[src/rtl/irq_ctrl.sv]
// irq_ctrl: prioritised interrupt controller with edge/level sources,
// a single offer/claim/complete handshake and per-source configuration.
// Optional feature macro: IRQ_CTRL_PRIORITY_EN. When defined, the
// per-source priority field drives arbitration. When undefined, the field
// is stored as zero and the lowest eligible index wins.
module irq_ctrl #(
  parameter int NUM_SRC = 16,
  parameter int PRIO_W  = 3,
  localparam int ID_W   = (NUM_SRC > 1) ? $clog2(NUM_SRC) : 1
) (
  input  logic               clk,
  input  logic               rst,
  input  logic [NUM_SRC-1:0] irq_src,
  input  logic               gie,
  input  logic               cfg_wr_en,
  input  logic [ID_W-1:0]    cfg_wr_id,
  input  logic [PRIO_W+1:0]  cfg_wr_data,
  output logic               irq_valid,
  output logic [ID_W-1:0]    irq_id,
  input  logic               irq_ready,
  input  logic               cmpl_valid,
  input  logic [ID_W-1:0]    cmpl_id,
  output logic [NUM_SRC-1:0] irq_pending,
  output logic               irq_busy
);

  typedef enum logic [1:0] {
    IDLE  = 2'd0,
    OFFER = 2'd1,
    BUSY  = 2'd2
  } state_t;

  state_t              r_state;
  state_t              w_state_next;
  logic                w_load_id;
  logic                w_load_svc;

  logic [NUM_SRC-1:0]  r_src_last;
  logic [NUM_SRC-1:0]  r_pending;
  logic [NUM_SRC-1:0]  r_enable;
  logic [NUM_SRC-1:0]  r_edge;
  logic [PRIO_W-1:0]   r_prio [NUM_SRC];
  logic [ID_W-1:0]     r_id;
  logic [ID_W-1:0]     r_svc_id;

  logic [NUM_SRC-1:0]  w_set;
  logic [NUM_SRC-1:0]  w_clr;
  logic [NUM_SRC-1:0]  w_prio_ok;
  logic [NUM_SRC-1:0]  w_eligible;
  logic                w_cfg_hit;
  logic                w_claim;
  logic                w_cmpl_hit;
  logic                w_any;
  logic [ID_W-1:0]     w_winner;

  // Indices beyond the last source are silently dropped.
  assign w_cfg_hit  = cfg_wr_en && (32'(cfg_wr_id) < 32'(NUM_SRC));
  assign w_claim    = (r_state == OFFER) && irq_ready;
  assign w_cmpl_hit = (r_state == BUSY) && cmpl_valid && (cmpl_id == r_svc_id);
  assign w_any      = |w_eligible;

  genvar gi;
  generate
    for (gi = 0; gi < NUM_SRC; gi = gi + 1) begin : g_src
      // Edge sources latch a rising edge; level sources latch while high.
      assign w_set[gi] = r_edge[gi] ? (irq_src[gi] & ~r_src_last[gi]) : irq_src[gi];
      assign w_clr[gi] = w_claim && (r_id == ID_W'(gi));
`ifdef IRQ_CTRL_PRIORITY_EN
      // Priority zero masks the source entirely.
      assign w_prio_ok[gi] = |r_prio[gi];
`else
      assign w_prio_ok[gi] = 1'b1;
`endif
      // The source currently being serviced cannot be offered again.
      assign w_eligible[gi] = r_pending[gi] && r_enable[gi] && gie && w_prio_ok[gi] &&
                              !((r_state == BUSY) && (r_svc_id == ID_W'(gi)));
    end
  endgenerate

`ifndef IRQ_CTRL_PRIORITY_EN
  // Priority bits are accepted but carry no meaning in this build.
  logic [NUM_SRC-1:0] w_unused_prio;
  logic               w_unused_cfg;
  assign w_unused_cfg = ^cfg_wr_data[PRIO_W+1:2];
  generate
    for (gi = 0; gi < NUM_SRC; gi = gi + 1) begin : g_unused
      assign w_unused_prio[gi] = ^r_prio[gi];
    end
  endgenerate
`endif

  // Sample raw lines and update pending; a new set beats a same-cycle claim.
  always_ff @(posedge clk or posedge rst) begin
    if (rst) begin
      r_src_last <= '0;
      r_pending  <= '0;
    end else begin
      r_src_last <= irq_src;
      r_pending  <= w_set | (r_pending & ~w_clr);
    end
  end

  // Per-source configuration registers; writes never touch pending.
  always_ff @(posedge clk or posedge rst) begin
    if (rst) begin
      r_enable <= '0;
      r_edge   <= '0;
      for (int i = 0; i < NUM_SRC; i++) begin
        r_prio[i] <= '0;
      end
    end else begin
      for (int i = 0; i < NUM_SRC; i++) begin
        if (w_cfg_hit && (cfg_wr_id == ID_W'(i))) begin
          r_enable[i] <= cfg_wr_data[0];
          r_edge[i]   <= cfg_wr_data[1];
`ifdef IRQ_CTRL_PRIORITY_EN
          r_prio[i]   <= cfg_wr_data[PRIO_W+1:2];
`else
          r_prio[i]   <= '0;
`endif
        end
      end
    end
  end

`ifdef IRQ_CTRL_PRIORITY_EN
  logic [PRIO_W-1:0] w_best_prio;

  // Highest priority wins; strict compare keeps ties on the lowest index.
  always_comb begin
    w_winner    = '0;
    w_best_prio = '0;
    for (int i = 0; i < NUM_SRC; i++) begin
      if (w_eligible[i] && (r_prio[i] > w_best_prio)) begin
        w_best_prio = r_prio[i];
        w_winner    = ID_W'(i);
      end
    end
  end
`else
  logic w_found;

  // Lowest eligible index wins.
  always_comb begin
    w_winner = '0;
    w_found  = 1'b0;
    for (int i = 0; i < NUM_SRC; i++) begin
      if (w_eligible[i] && !w_found) begin
        w_found  = 1'b1;
        w_winner = ID_W'(i);
      end
    end
  end
`endif

  // FSM state register.
  always_ff @(posedge clk or posedge rst) begin
    if (rst) begin
      r_state <= IDLE;
    end else begin
      r_state <= w_state_next;
    end
  end

  // FSM next state: offer a winner, hold it until claimed, then wait for completion.
  always_comb begin
    w_state_next = r_state;
    w_load_id    = 1'b0;
    w_load_svc   = 1'b0;
    case (r_state)
      IDLE: begin
        if (w_any) begin
          w_state_next = OFFER;
          w_load_id    = 1'b1;
        end
      end
      OFFER: begin
        if (irq_ready) begin
          w_state_next = BUSY;
          w_load_svc   = 1'b1;
        end
      end
      BUSY: begin
        if (w_cmpl_hit) begin
          w_state_next = IDLE;
        end
      end
      default: w_state_next = IDLE;
    endcase
  end

  // Offered id is frozen for the whole offer; the claimed id becomes in-service.
  always_ff @(posedge clk or posedge rst) begin
    if (rst) begin
      r_id     <= '0;
      r_svc_id <= '0;
    end else begin
      if (w_load_id) begin
        r_id <= w_winner;
      end
      if (w_load_svc) begin
        r_svc_id <= r_id;
      end
    end
  end

  assign irq_valid   = (r_state == OFFER);
  assign irq_busy    = (r_state == BUSY);
  assign irq_id      = r_id;
  assign irq_pending = r_pending;

endmodule

[config.mk]
export PLATFORM = ihp-sg13g2
export DESIGN_NAME = irq_ctrl
export DESIGN_NICKNAME = d
export VERILOG_FILES = /design/src/rtl/irq_ctrl.sv
export SDC_FILE = /design/constraint.sdc
export NUM_CORES = 1
export LEC_CHECK = 0
export BUFFER_PORTS_ARGS = -buffer_cell sg13g2_buf_2
export CORE_ASPECT_RATIO = 0.8
export CORE_UTILIZATION = 28
export CTS_CLUSTER_SIZE = 6
export DETAILED_ROUTE_END_ITERATION = 12
export PLACE_DENSITY_LB_ADDON = 0.1
export SLEW_MARGIN = 20
export SYNTH_ARGS = -nofsm -noshare
export SYNTH_HDL_FRONTEND = slang
export SYNTH_SLANG_ARGS = --single-unit
[constraint.sdc]
create_clock -name clk -period 2.7 [get_ports clk]
set_input_delay 0.54 -clock clk [delete_from_list [all_inputs] [get_ports clk]]
set_output_delay 0.54 -clock clk [all_outputs]
set_load 0.02 [all_outputs]
[ihp-sg13g2_excerpts/config.mk]
# Some lines of ihp-sg13g2/config.mk
# A value set with ?= is a default, which the design's own settings replace.
export DONT_USE_CELLS += \
sg13g2_lgcp_1 \
sg13g2_sighold \
sg13g2_slgcp_1 \
sg13g2_dfrbp_2
export MIN_ROUTING_LAYER    ?= Metal2
export MAX_ROUTING_LAYER    ?= Metal5
[ihp-sg13g2_excerpts/tech.lef]
# Some lines of ihp-sg13g2/lef/sg13g2_tech.lef
LAYER Metal1
  TYPE ROUTING ;
  DIRECTION HORIZONTAL ;
  PITCH 0.42 ;
  WIDTH 0.16 ;
END Metal1
LAYER Metal2
  TYPE ROUTING ;
  DIRECTION VERTICAL ;
  PITCH 0.48 ;
  WIDTH 0.20 ;
END Metal2
LAYER Metal3
  TYPE ROUTING ;
  DIRECTION HORIZONTAL ;
  PITCH 0.42 ;
  WIDTH 0.20 ;
END Metal3
LAYER Metal4
  TYPE ROUTING ;
  DIRECTION VERTICAL ;
  PITCH 0.48 ;
  WIDTH 0.20 ;
END Metal4
LAYER Metal5
  TYPE ROUTING ;
  DIRECTION HORIZONTAL ;
  PITCH 0.42 ;
  WIDTH 0.20 ;
END Metal5
# Some lines of ihp-sg13g2/lef/sg13g2_stdcell.lef
SITE CoreSite
  CLASS CORE ;
  SIZE 0.48 BY 3.78 ;
END CoreSite
[ihp-sg13g2_excerpts/setRC.tcl]
# Some lines of ihp-sg13g2/setRC.tcl
# Resistance in kohm and capacitance in pF, per um of wire. Final timing uses extracted values instead.
set_layer_rc -layer Metal2 -resistance 2.53519E-03 -capacitance 1.69121E-04
set_layer_rc -layer Metal3 -resistance 1.54329E-03 -capacitance 1.82832E-04
set_layer_rc -layer Metal4 -resistance 6.31424E-04 -capacitance 1.66454E-04
set_layer_rc -layer Metal5 -resistance 6.84051E-04 -capacitance 8.57431E-05
set_wire_rc -signal -resistance 2.07259E-03 -capacitance 1.73072E-04
set_wire_rc -clock -resistance 2.48603E-03 -capacitance 1.44812E-04
[ihp-sg13g2_excerpts/cells.lib]
/* Parts of the Liberty data used for synthesis and timing (excerpt, values as in the source). It
   holds, for a selection of cell families, the type with the most total area after synthesis. It
   also covers part of the worst setup path after layout. Some of that path's arcs have their delay
   table, with only the index points near the path's slews and loads. Where several tables fit an
   arc's edges, the slowest sets its delay; tables that set no delay on this path are left out.
   Everything else is left out. */
/* ihp-sg13g2/lib/sg13g2_stdcell_typ_1p20V_25C.lib */
library (sg13g2_stdcell_typ_1p20V_25C) {
  delay_model : table_lookup;
  capacitive_load_unit (1,pf);
  leakage_power_unit : "1pW";
  time_unit : "1ns";
  voltage_unit : "1V";
  nom_temperature : 25;
  nom_voltage : 1.2;
  operating_conditions (sg13g2_stdcell_typ_1p20V_25C) {
    process : 1;
    temperature : 25;
    voltage : 1.2;
  }
  lu_table_template (TIMING_DELAY_7x7ds1) {
    variable_1 : input_net_transition;
    variable_2 : total_output_net_capacitance;
  }
  cell (sg13g2_a22oi_1) {
    area : 10.8486;
    cell_leakage_power : 138.865;
    pin (Y) {
      direction : "output";
      function : "!((A1*A2)+(B1*B2))";
      max_capacitance : 0.3;
      timing () {
        related_pin : "A2";
        timing_sense : negative_unate;
        timing_type : combinational;
        when : "(A1 * B1)";
        cell_rise (TIMING_DELAY_7x7ds1) {
          index_1 ("0.0966, 0.174, 0.3294");
          index_2 ("0.001, 0.0234, 0.039");
          values ( \
            "0.0914372, 0.225951, 0.315976", \
            "0.110246, 0.254308, 0.345001", \
            "0.135567, 0.304329, 0.400462" \
          );
        }
      }
    }
    pin (A1) {
      direction : "input";
      capacitance : 0.00310361;
      rise_capacitance : 0.00308057;
      fall_capacitance : 0.00312665;
    }
    pin (A2) {
      direction : "input";
      capacitance : 0.00309569;
      rise_capacitance : 0.00314706;
      fall_capacitance : 0.00304433;
    }
    pin (B1) {
      direction : "input";
      capacitance : 0.00303787;
      rise_capacitance : 0.00317505;
      fall_capacitance : 0.0029007;
    }
    pin (B2) {
      direction : "input";
      capacitance : 0.00301539;
      rise_capacitance : 0.00307879;
      fall_capacitance : 0.002952;
    }
  }
  cell (sg13g2_dfrbpq_1) {
    area : 48.9888;
    cell_leakage_power : 510.516;
    pin (Q) {
      direction : "output";
      function : "IQ";
      max_capacitance : 0.3;
    }
    pin (CLK) {
      direction : "input";
      capacitance : 0.00276968;
      rise_capacitance : 0.00296935;
      fall_capacitance : 0.00253673;
    }
    pin (D) {
      direction : "input";
      capacitance : 0.00141962;
      rise_capacitance : 0.00140953;
      fall_capacitance : 0.00142972;
    }
    pin (RESET_B) {
      direction : "input";
      capacitance : 0.00508666;
      rise_capacitance : 0.00509659;
      fall_capacitance : 0.00507838;
    }
    ff (IQ,IQN) {
      clear : "RESET_B'";
      clocked_on : "CLK";
      next_state : "D";
    }
  }
  cell (sg13g2_inv_1) {
    area : 5.4432;
    pin (Y) {
      direction : "output";
      function : "!(A)";
      max_capacitance : 0.3;
      timing () {
        related_pin : "A";
        timing_sense : negative_unate;
        timing_type : combinational;
        cell_fall (TIMING_DELAY_7x7ds1) {
          index_1 ("0.0186, 0.0966");
          index_2 ("0.001, 0.0234, 0.039");
          values ( \
            "0.0198838, 0.0721482, 0.106608", \
            "0.0396842, 0.11785, 0.155482" \
          );
        }
      }
    }
    pin (A) {
      direction : "input";
      capacitance : 0.00286745;
      rise_capacitance : 0.0029192;
      fall_capacitance : 0.00281571;
    }
  }
  cell (sg13g2_mux2_1) {
    area : 18.144;
    cell_leakage_power : 246.339;
    pin (X) {
      direction : "output";
      function : "(!S*A0)+(S*A1)";
      max_capacitance : 0.3;
    }
    pin (A0) {
      direction : "input";
      capacitance : 0.00278055;
      rise_capacitance : 0.00282301;
      fall_capacitance : 0.00273808;
    }
    pin (A1) {
      direction : "input";
      capacitance : 0.00288461;
      rise_capacitance : 0.0029269;
      fall_capacitance : 0.00284232;
    }
    pin (S) {
      direction : "input";
      capacitance : 0.00505031;
      rise_capacitance : 0.00509659;
      fall_capacitance : 0.00500403;
    }
  }
  cell (sg13g2_nand2_1) {
    area : 7.2576;
    cell_leakage_power : 81.2456;
    pin (Y) {
      direction : "output";
      function : "!(A*B)";
      max_capacitance : 0.3;
      timing () {
        related_pin : "B";
        timing_sense : negative_unate;
        timing_type : combinational;
        cell_fall (TIMING_DELAY_7x7ds1) {
          index_1 ("0.0186, 0.0966, 0.174");
          index_2 ("0.001, 0.0234");
          values ( \
            "0.0350609, 0.128175", \
            "0.0596944, 0.16506", \
            "0.0739712, 0.196359" \
          );
        }
      }
    }
    pin (A) {
      direction : "input";
      capacitance : 0.00288593;
      rise_capacitance : 0.00292764;
      fall_capacitance : 0.00284422;
    }
    pin (B) {
      direction : "input";
      capacitance : 0.00297812;
      rise_capacitance : 0.00309603;
      fall_capacitance : 0.0028602;
    }
  }
  cell (sg13g2_nor2_1) {
    area : 7.2576;
    cell_leakage_power : 82.9235;
    pin (Y) {
      direction : "output";
      function : "!(A+B)";
      max_capacitance : 0.3;
    }
    pin (A) {
      direction : "input";
      capacitance : 0.00304068;
      rise_capacitance : 0.00301218;
      fall_capacitance : 0.00306918;
    }
    pin (B) {
      direction : "input";
      capacitance : 0.00291906;
      rise_capacitance : 0.00299277;
      fall_capacitance : 0.00284534;
    }
  }
  cell (sg13g2_nor2b_1) {
    area : 9.072;
    pin (Y) {
      direction : "output";
      function : "!(A+!B_N)";
      max_capacitance : 0.3;
      timing () {
        related_pin : "B_N";
        timing_sense : positive_unate;
        timing_type : combinational;
        cell_rise (TIMING_DELAY_7x7ds1) {
          index_1 ("0.0966, 0.174, 0.3294");
          index_2 ("0.001, 0.0234");
          values ( \
            "0.105429, 0.236985", \
            "0.126989, 0.258726", \
            "0.15766, 0.290193" \
          );
        }
      }
    }
    pin (A) {
      direction : "input";
      capacitance : 0.00292348;
      rise_capacitance : 0.00299738;
      fall_capacitance : 0.00284958;
    }
    pin (B_N) {
      direction : "input";
      capacitance : 0.00226593;
      rise_capacitance : 0.00229613;
      fall_capacitance : 0.00223574;
    }
  }
}
# == After elaboration in Yosys (flattened, before gate mapping) ==
# Cells that the tools add are included.
# totals
elab_cells,328
regBits,74
input_bits,35
out_inout_bits,22
# op_classes
n_eq_ne,51
n_mux,54
bitwise,35
n_reduce_logical,151
# op_table
cell,count
1-bit logical AND,114
"4-bit equality test, second input constant",24
4-bit two-way mux,14
"4-bit by 3-bit equality test with 1-bit output, second input constant",12
1-bit two-way mux,36
1-bit logical NOT,31
"4-bit by 2-bit equality test with 1-bit output, second input constant",6
1-bit bitwise AND,16
16-bit bitwise AND,1
1-bit NOT,16
16-bit NOT,1
16-bit OR,1
16-bit OR reduction,1
"4-bit by 1-bit equality test with 1-bit output, second input constant",3
4-bit logical NOT,3
2-bit two-way mux,3
2-bit case mux with 3 select lines,1
4-bit equality test,1
"2-bit by 1-bit != test with 1-bit output, second input constant",2
3-bit AND reduction,1
"2-bit by 1-bit equality test with 1-bit output, second input constant",1
"2-bit equality test, second input constant",1
2-bit logical NOT,1
"2-bit != test, second input constant",1

# == Longest topological paths before layout ==
# depth
ltp_word,50
depth_mapped,9
depth_no_buf,7

# == Worst setup path before layout ==
# OpenSTA, ideal clock, no wires.
# synth_path
path_type,input -> register
from,in gie
to,"reg r_id[0], in the netlist irq_id[0]"
setup_ps,128
arrival_time_ps,1304
path_stages,7
required_ps,2572
path_slack_ps,1268
path_cell_list,buf_1 > o21ai_1 > a21oi_1 > o21ai_1 > nand4_1 > nor2b_1 > a22oi_1
# synth_between
elab_chain_cells,48
word_cells_on_any_way,95
cone_classes,32 x mux; 63 x reduce/logical
# synth_lines
item,line_no,source
start: declaration,14,"input logic gie,"
1-bit logical AND (2 in a row),75,assign w_eligible[gi] = r_pending[gi] && r_enable[gi] && gie && w_prio_ok[gi] &&
1-bit two-way mux,148,if (w_eligible[i] && !w_found) begin
1-bit logical NOT,148,
1-bit logical AND,148,
1-bit two-way mux,148,
1-bit logical NOT,148,
1-bit logical AND,148,
1-bit two-way mux,148,
[31 not listed],n/a,
1-bit logical AND,148,
1-bit two-way mux,148,
1-bit logical NOT,148,
1-bit logical AND,148,
1-bit two-way mux,148,
1-bit logical NOT,148,
1-bit logical AND,148,
4-bit two-way mux,148,
end signal: assignment,199,r_id <= w_winner;
end: declaration,43,logic [ID_W-1:0] r_id;
# Parallel ways exist; a longest one is shown, timed or not.
# A chain may end at the register's enable or synchronous reset.

# == Worst setup path after layout ==
# layout_path
from,reg r_state[0]
to,"reg r_pending[15], in the netlist irq_pending[15]"
# layout_between
elab_chain_cells,6
# layout_lines
item,line_no,source
start: declaration,33,state_t r_state;
start signal: assignment,161,r_state <= w_state_next;
2-bit by 1-bit equality test with 1-bit output,58,assign w_claim = (r_state == OFFER) && irq_ready;
1-bit logical AND,58,
1-bit logical AND,67,assign w_clr[gi] = w_claim && (r_id == ID_W'(gi));
16-bit NOT,99,r_pending <= w_set | (r_pending & ~w_clr);
16-bit bitwise AND,99,
16-bit OR,99,
end signal: assignment,99,
end: declaration,39,logic [NUM_SRC-1:0] r_pending;
# No other way between the ends.

# == Use of the excerpt's cells after synthesis ==
# synth_cell_usage
lib_cell,count,total_area_um2
dfrbpq_1,74,3625.2
mux2_1,36,653.2
nand2_1,47,341.1
a22oi_1,25,271.2
nor2_1,27,196.0
inv_1,25,136.1
nor2b_1,8,72.6
other types (25),134,1402.5
total,376,6697.8

# == Cell delays on the worst setup path of the routed design ==
# Extracted parasitics: loads include the wires, and delays are computed at the effective capacitance, not at the whole load.
# layout_path_start
path_type,register -> register
launch_clock_arrival_ns,0.2894
# layout_path_arcs
lib_cell,arc,edge_in_out,wire_delay_in_ns,in_slew_ns,fanout,output_load_pF,arc_delay_ns,t_out_ns
dfrbpq_1,CLK -> Q,rise -> rise,0.0000,0.0279,7,0.0265,0.2345,0.5240
nor2b_1,B_N -> Y,rise -> rise,0.0003,0.1134,2,0.0089,0.1564,0.6807
nand2_1,B -> Y,rise -> fall,0.0001,0.0978,4,0.0222,0.1597,0.8404
buf_1,A -> X,fall -> fall,0.0002,0.1402,8,0.0293,0.1671,1.0078
nor3_1,C -> Y,fall -> rise,0.0003,0.0972,4,0.0467,0.4896,1.4976
nand3_1,C -> Y,rise -> fall,0.0007,0.5981,1,0.0103,0.2372,1.7356
a22oi_1,A2 -> Y,fall -> rise,0.0002,0.1606,1,0.0035,0.1229,1.8587
inv_1,A -> Y,rise -> fall,0.0000,0.0737,1,0.0024,0.0382,1.8969
# layout_path_end
arrival_time_ns,1.8970
required_ns,2.8841
path_slack_ns,0.9872

==> flow_metrics.tcl <==
set metrics [dict create \
    status "complete, but fails checks" \
    violations "fanout limit" \
    cts_buffers 17 \
    ys_types 32 \
    hold_buffers 0 \
    dr_total_vias 2895 \
    top_usage_layer "Metal2" \
    via_per_inst 6.20 \
    drc 0 \
    grt_pass1_vias 3240 \
    cts_root_buf "buf_8" \
    setup.worst_path.start_class "register" \
    synth_area_per_cell_sq_um 17.8 \
    grtUsagemetal4_pct 0 \
    holdWs_ns 0.315 \
    dp_hpwl_um 11800 \
    cts_resized 0 \
    syn_inst 376 \
    grt-ovfl-total 0 \
    cts.sinks 74 \
    relSlewSlack_pct 74.3 \
    cts.clk_slew.worst_paths_ns 0.03 \
    insertedDiodeCount 0 \
    grt_max_degree 17 \
    final_util_pct 34.1 \
    power.leakage_nw 1010 \
    drtAntennaViolNets 0 \
    finalHoldViolCount 0 \
    die_w_um 208 \
    slew_violations 0 \
    r2r_start "r_state[0]$_DFFE_PP0P_" \
    drtIter0Drc 131 \
    grt_setup_unrepaired "no" \
    dieArea_sq_mm 0.0360 \
    ir_worst_vdd_v 0.00454 \
    finalSetupViolations 0 \
    drt_pass1_iterations 4 \
    synthesis.nets 411 \
    io_pins 57 \
    synth_top_cell_by_area "dfrbpq_1" \
    postCtsSetupBuffers 0 \
    worst_pin_slew_ns 0.646 \
    synth_comb_area_leader "simple AND/OR/NAND/NOR gates" \
    synthSimpleGateAreaFrac_pct 19.7 \
    critical_path_class "reg -> reg" \
    use_metal3_pct 11.1 \
    wl_per_cell_um 32.7 \
    min_path_cells 1 \
    cts_tree "done" \
    gp_congestion 0.483 \
    synth_compound_area_share_pct 10.6 \
    core_area_sq_mm 0.0234 \
    ys_ff_latch 74 \
    drive_gt1_share_pct 16.3 \
    initial_core_util_pct 28.6 \
    cts_max_path_buffers 2 \
    wl_um 15300 \
    synth_mux_area_share_pct 10.1 \
    p_per_area_mw_per_mm2 483 \
    htree_levels 4 \
    fin_nets 498 \
    die_h_um 173 \
    required_ns 2.88 \
    synth_area_leaders "dfrbpq_1, mux2_1, nand2_1" \
    ys_seq_area_share_pct 54.1 \
    grt_pass1_wl_um 22800 \
    max_clock_freq_mhz 584 \
    worstHoldEndpoint "r_edge[4]$_DFFE_PP0P_" \
    ys.warnings.count 1 \
    fanout_violations 1 \
    yosys.area_share.xor_xnor_pct 0.867 \
    period_share_pct 63.4 \
    worstRegToRegCells 7 \
    hold_start "r_edge[4]$_DFFE_PP0P_" \
    skew_ns 0.0102 \
    r2r_slack_ns 0.99 \
    cap_violations 0 \
    antenna_found_initial 0 \
    gr-usage-metal2_pct 12.0 \
    clk_latency_ns 0.30 \
    grt_use_total_pct 5.78 \
    final.setup.worst_slack_ns 0.987 \
    end_kind "register" \
    taps 0 \
    arrival_ns 1.90 \
    fin_tns_setup_ns 0 \
    hold_class "reg -> reg" \
    fp-row-count 36 \
    yosysTopAreaCellShare_pct 54.1 \
    reg2reg_to "irq_pending[15]$_DFF_PP0_" \
    area_growth_pct 19.3 \
    io_buffers 53 \
    path_max_fanout 8 \
    dp_slack_ns 0.751 \
    synth_area_sq_mm 0.00670 \
    min_period_ns 1.71 \
]
==> cells in the mapped netlist <==
library cell and count:
and2_1 9, and3_1 1, nand3_1 20, or2_2 1, xor2_1 3, nor4_1 3, buf_4 2, or4_1 1
inv_1 25, and4_1 1, a22oi_1 25, nor2_1 27, a21o_1 4, mux2_2 1, nand2_1 47, nand2b_1 6
nor3_1 15, nor4_2 1, o21ai_1 20, a221oi_1 3, dfrbpq_1 74, or3_1 1, a21oi_1 18, nand3b_1 3
xnor2_1 1, nand2b_2 2, nand4_1 4, mux2_1 36, or2_1 3, buf_1 7, nor2b_1 8, buf_8 4
==> flip-flops by register name, indices dropped and copies added, names as in the netlist <==
signal / flops
irq_pending: 16
r_edge: 16
r_enable: 16
r_src_last: 16
irq_id: 4
r_svc_id: 4
r_state: 2
==> worst max-delay path by stage <==
| stage | from | endpoint | slack (ns) | cells after the start |
|---|---|---|---|---|
| after floorplan | rst | irq_id[0]$_DFFE_PP0P_ | 0.66 | 1 |
| after global placement | irq_ready | irq_pending[15]$_DFF_PP0_ | 0.75 | 7 |
| after detailed placement | irq_ready | irq_pending[15]$_DFF_PP0_ | 0.75 | 7 |
| after CTS | r_state[0]$_DFFE_PP0P_ | irq_pending[15]$_DFF_PP0_ | 0.92 | 7 |
| after global routing | r_state[0]$_DFFE_PP0P_ | irq_pending[15]$_DFF_PP0_ | 0.80 | 7 |
| final | r_state[0]$_DFFE_PP0P_ | irq_pending[15]$_DFF_PP0_ | 0.99 | 7 |
==> layer usage <==
metal   routed length, um  vias up
Metal5                  0        -
Metal4                 20        0
Metal3               7940       10
Metal2               7300     1337
Metal1                  -     1548
==> cell families after synthesis <==
family | count (synthesis)
DFF | 74
muxes | 37
xor gates and xnor gates | 4
buffers and inverters | 38
AOI/OAI and AO/OA | 70
and+or+nand+nor | 153
==> critical path, cell delays in order, from the launching register on <==
cell	delay, ns
dfrbpq_1	0.23
nor2b_1	0.16
nand2_1	0.16
buf_1	0.17
nor3_1	0.49
nand3_1	0.24
a22oi_1	0.12
inv_1	0.04
==> through the flow <==
stage / power (mW) / area [sq um] / instances
finish: 3.86 / 7990 / 467
global route: 4.03 / 7990 / 467
global placement: 2.58 / 7210 / 444
floorplan: 2.37 / 6700 / 376
CTS: 3.88 / 7990 / 467
detailed placement: 2.58 / 7210 / 444
==> area by class of cell <==
type / instances / area (sq um)
Clock inverter: 6 / 32.7
Timing Repair Buffer: 81 / 686
Inverter: 25 / 136
Clock buffer: 17 / 749
Fill cell: 1521 / 15500
Sequential cell: 74 / 3630
Multi-Input combinational cell: 264 / 2760
==> placed cells by master (no fill, tap or decap), types with 6 or more instances in the layout <==
| cell | instances |
|---|---|
| buf_16 | 16 |
| nand2_1 | 47 |
| nand3_1 | 20 |
| a22oi_1 | 25 |
| inv_1 | 31 |
| a21oi_1 | 18 |
| buf_2 | 54 |
| mux2_1 | 36 |
| dfrbpq_1 | 74 |
| nor2_1 | 27 |
| nor3_1 | 15 |
| nor2b_1 | 8 |
| buf_1 | 27 |
| and2_1 | 9 |
| nand2b_1 | 6 |
| o21ai_1 | 20 |
==> where the power goes <==
| part | internal, mW | switching [mW] | total (mW) |
|---|---|---|---|
| clock | 0.892 | 0.389 | 1.28 |
| combinational | 0.298 | 0.448 | 0.747 |
| sequential | 1.72 | 0.108 | 1.83 |
| total | 2.91 | 0.946 | 3.86 |
Note: power is estimated with default switching activity, not from simulation.
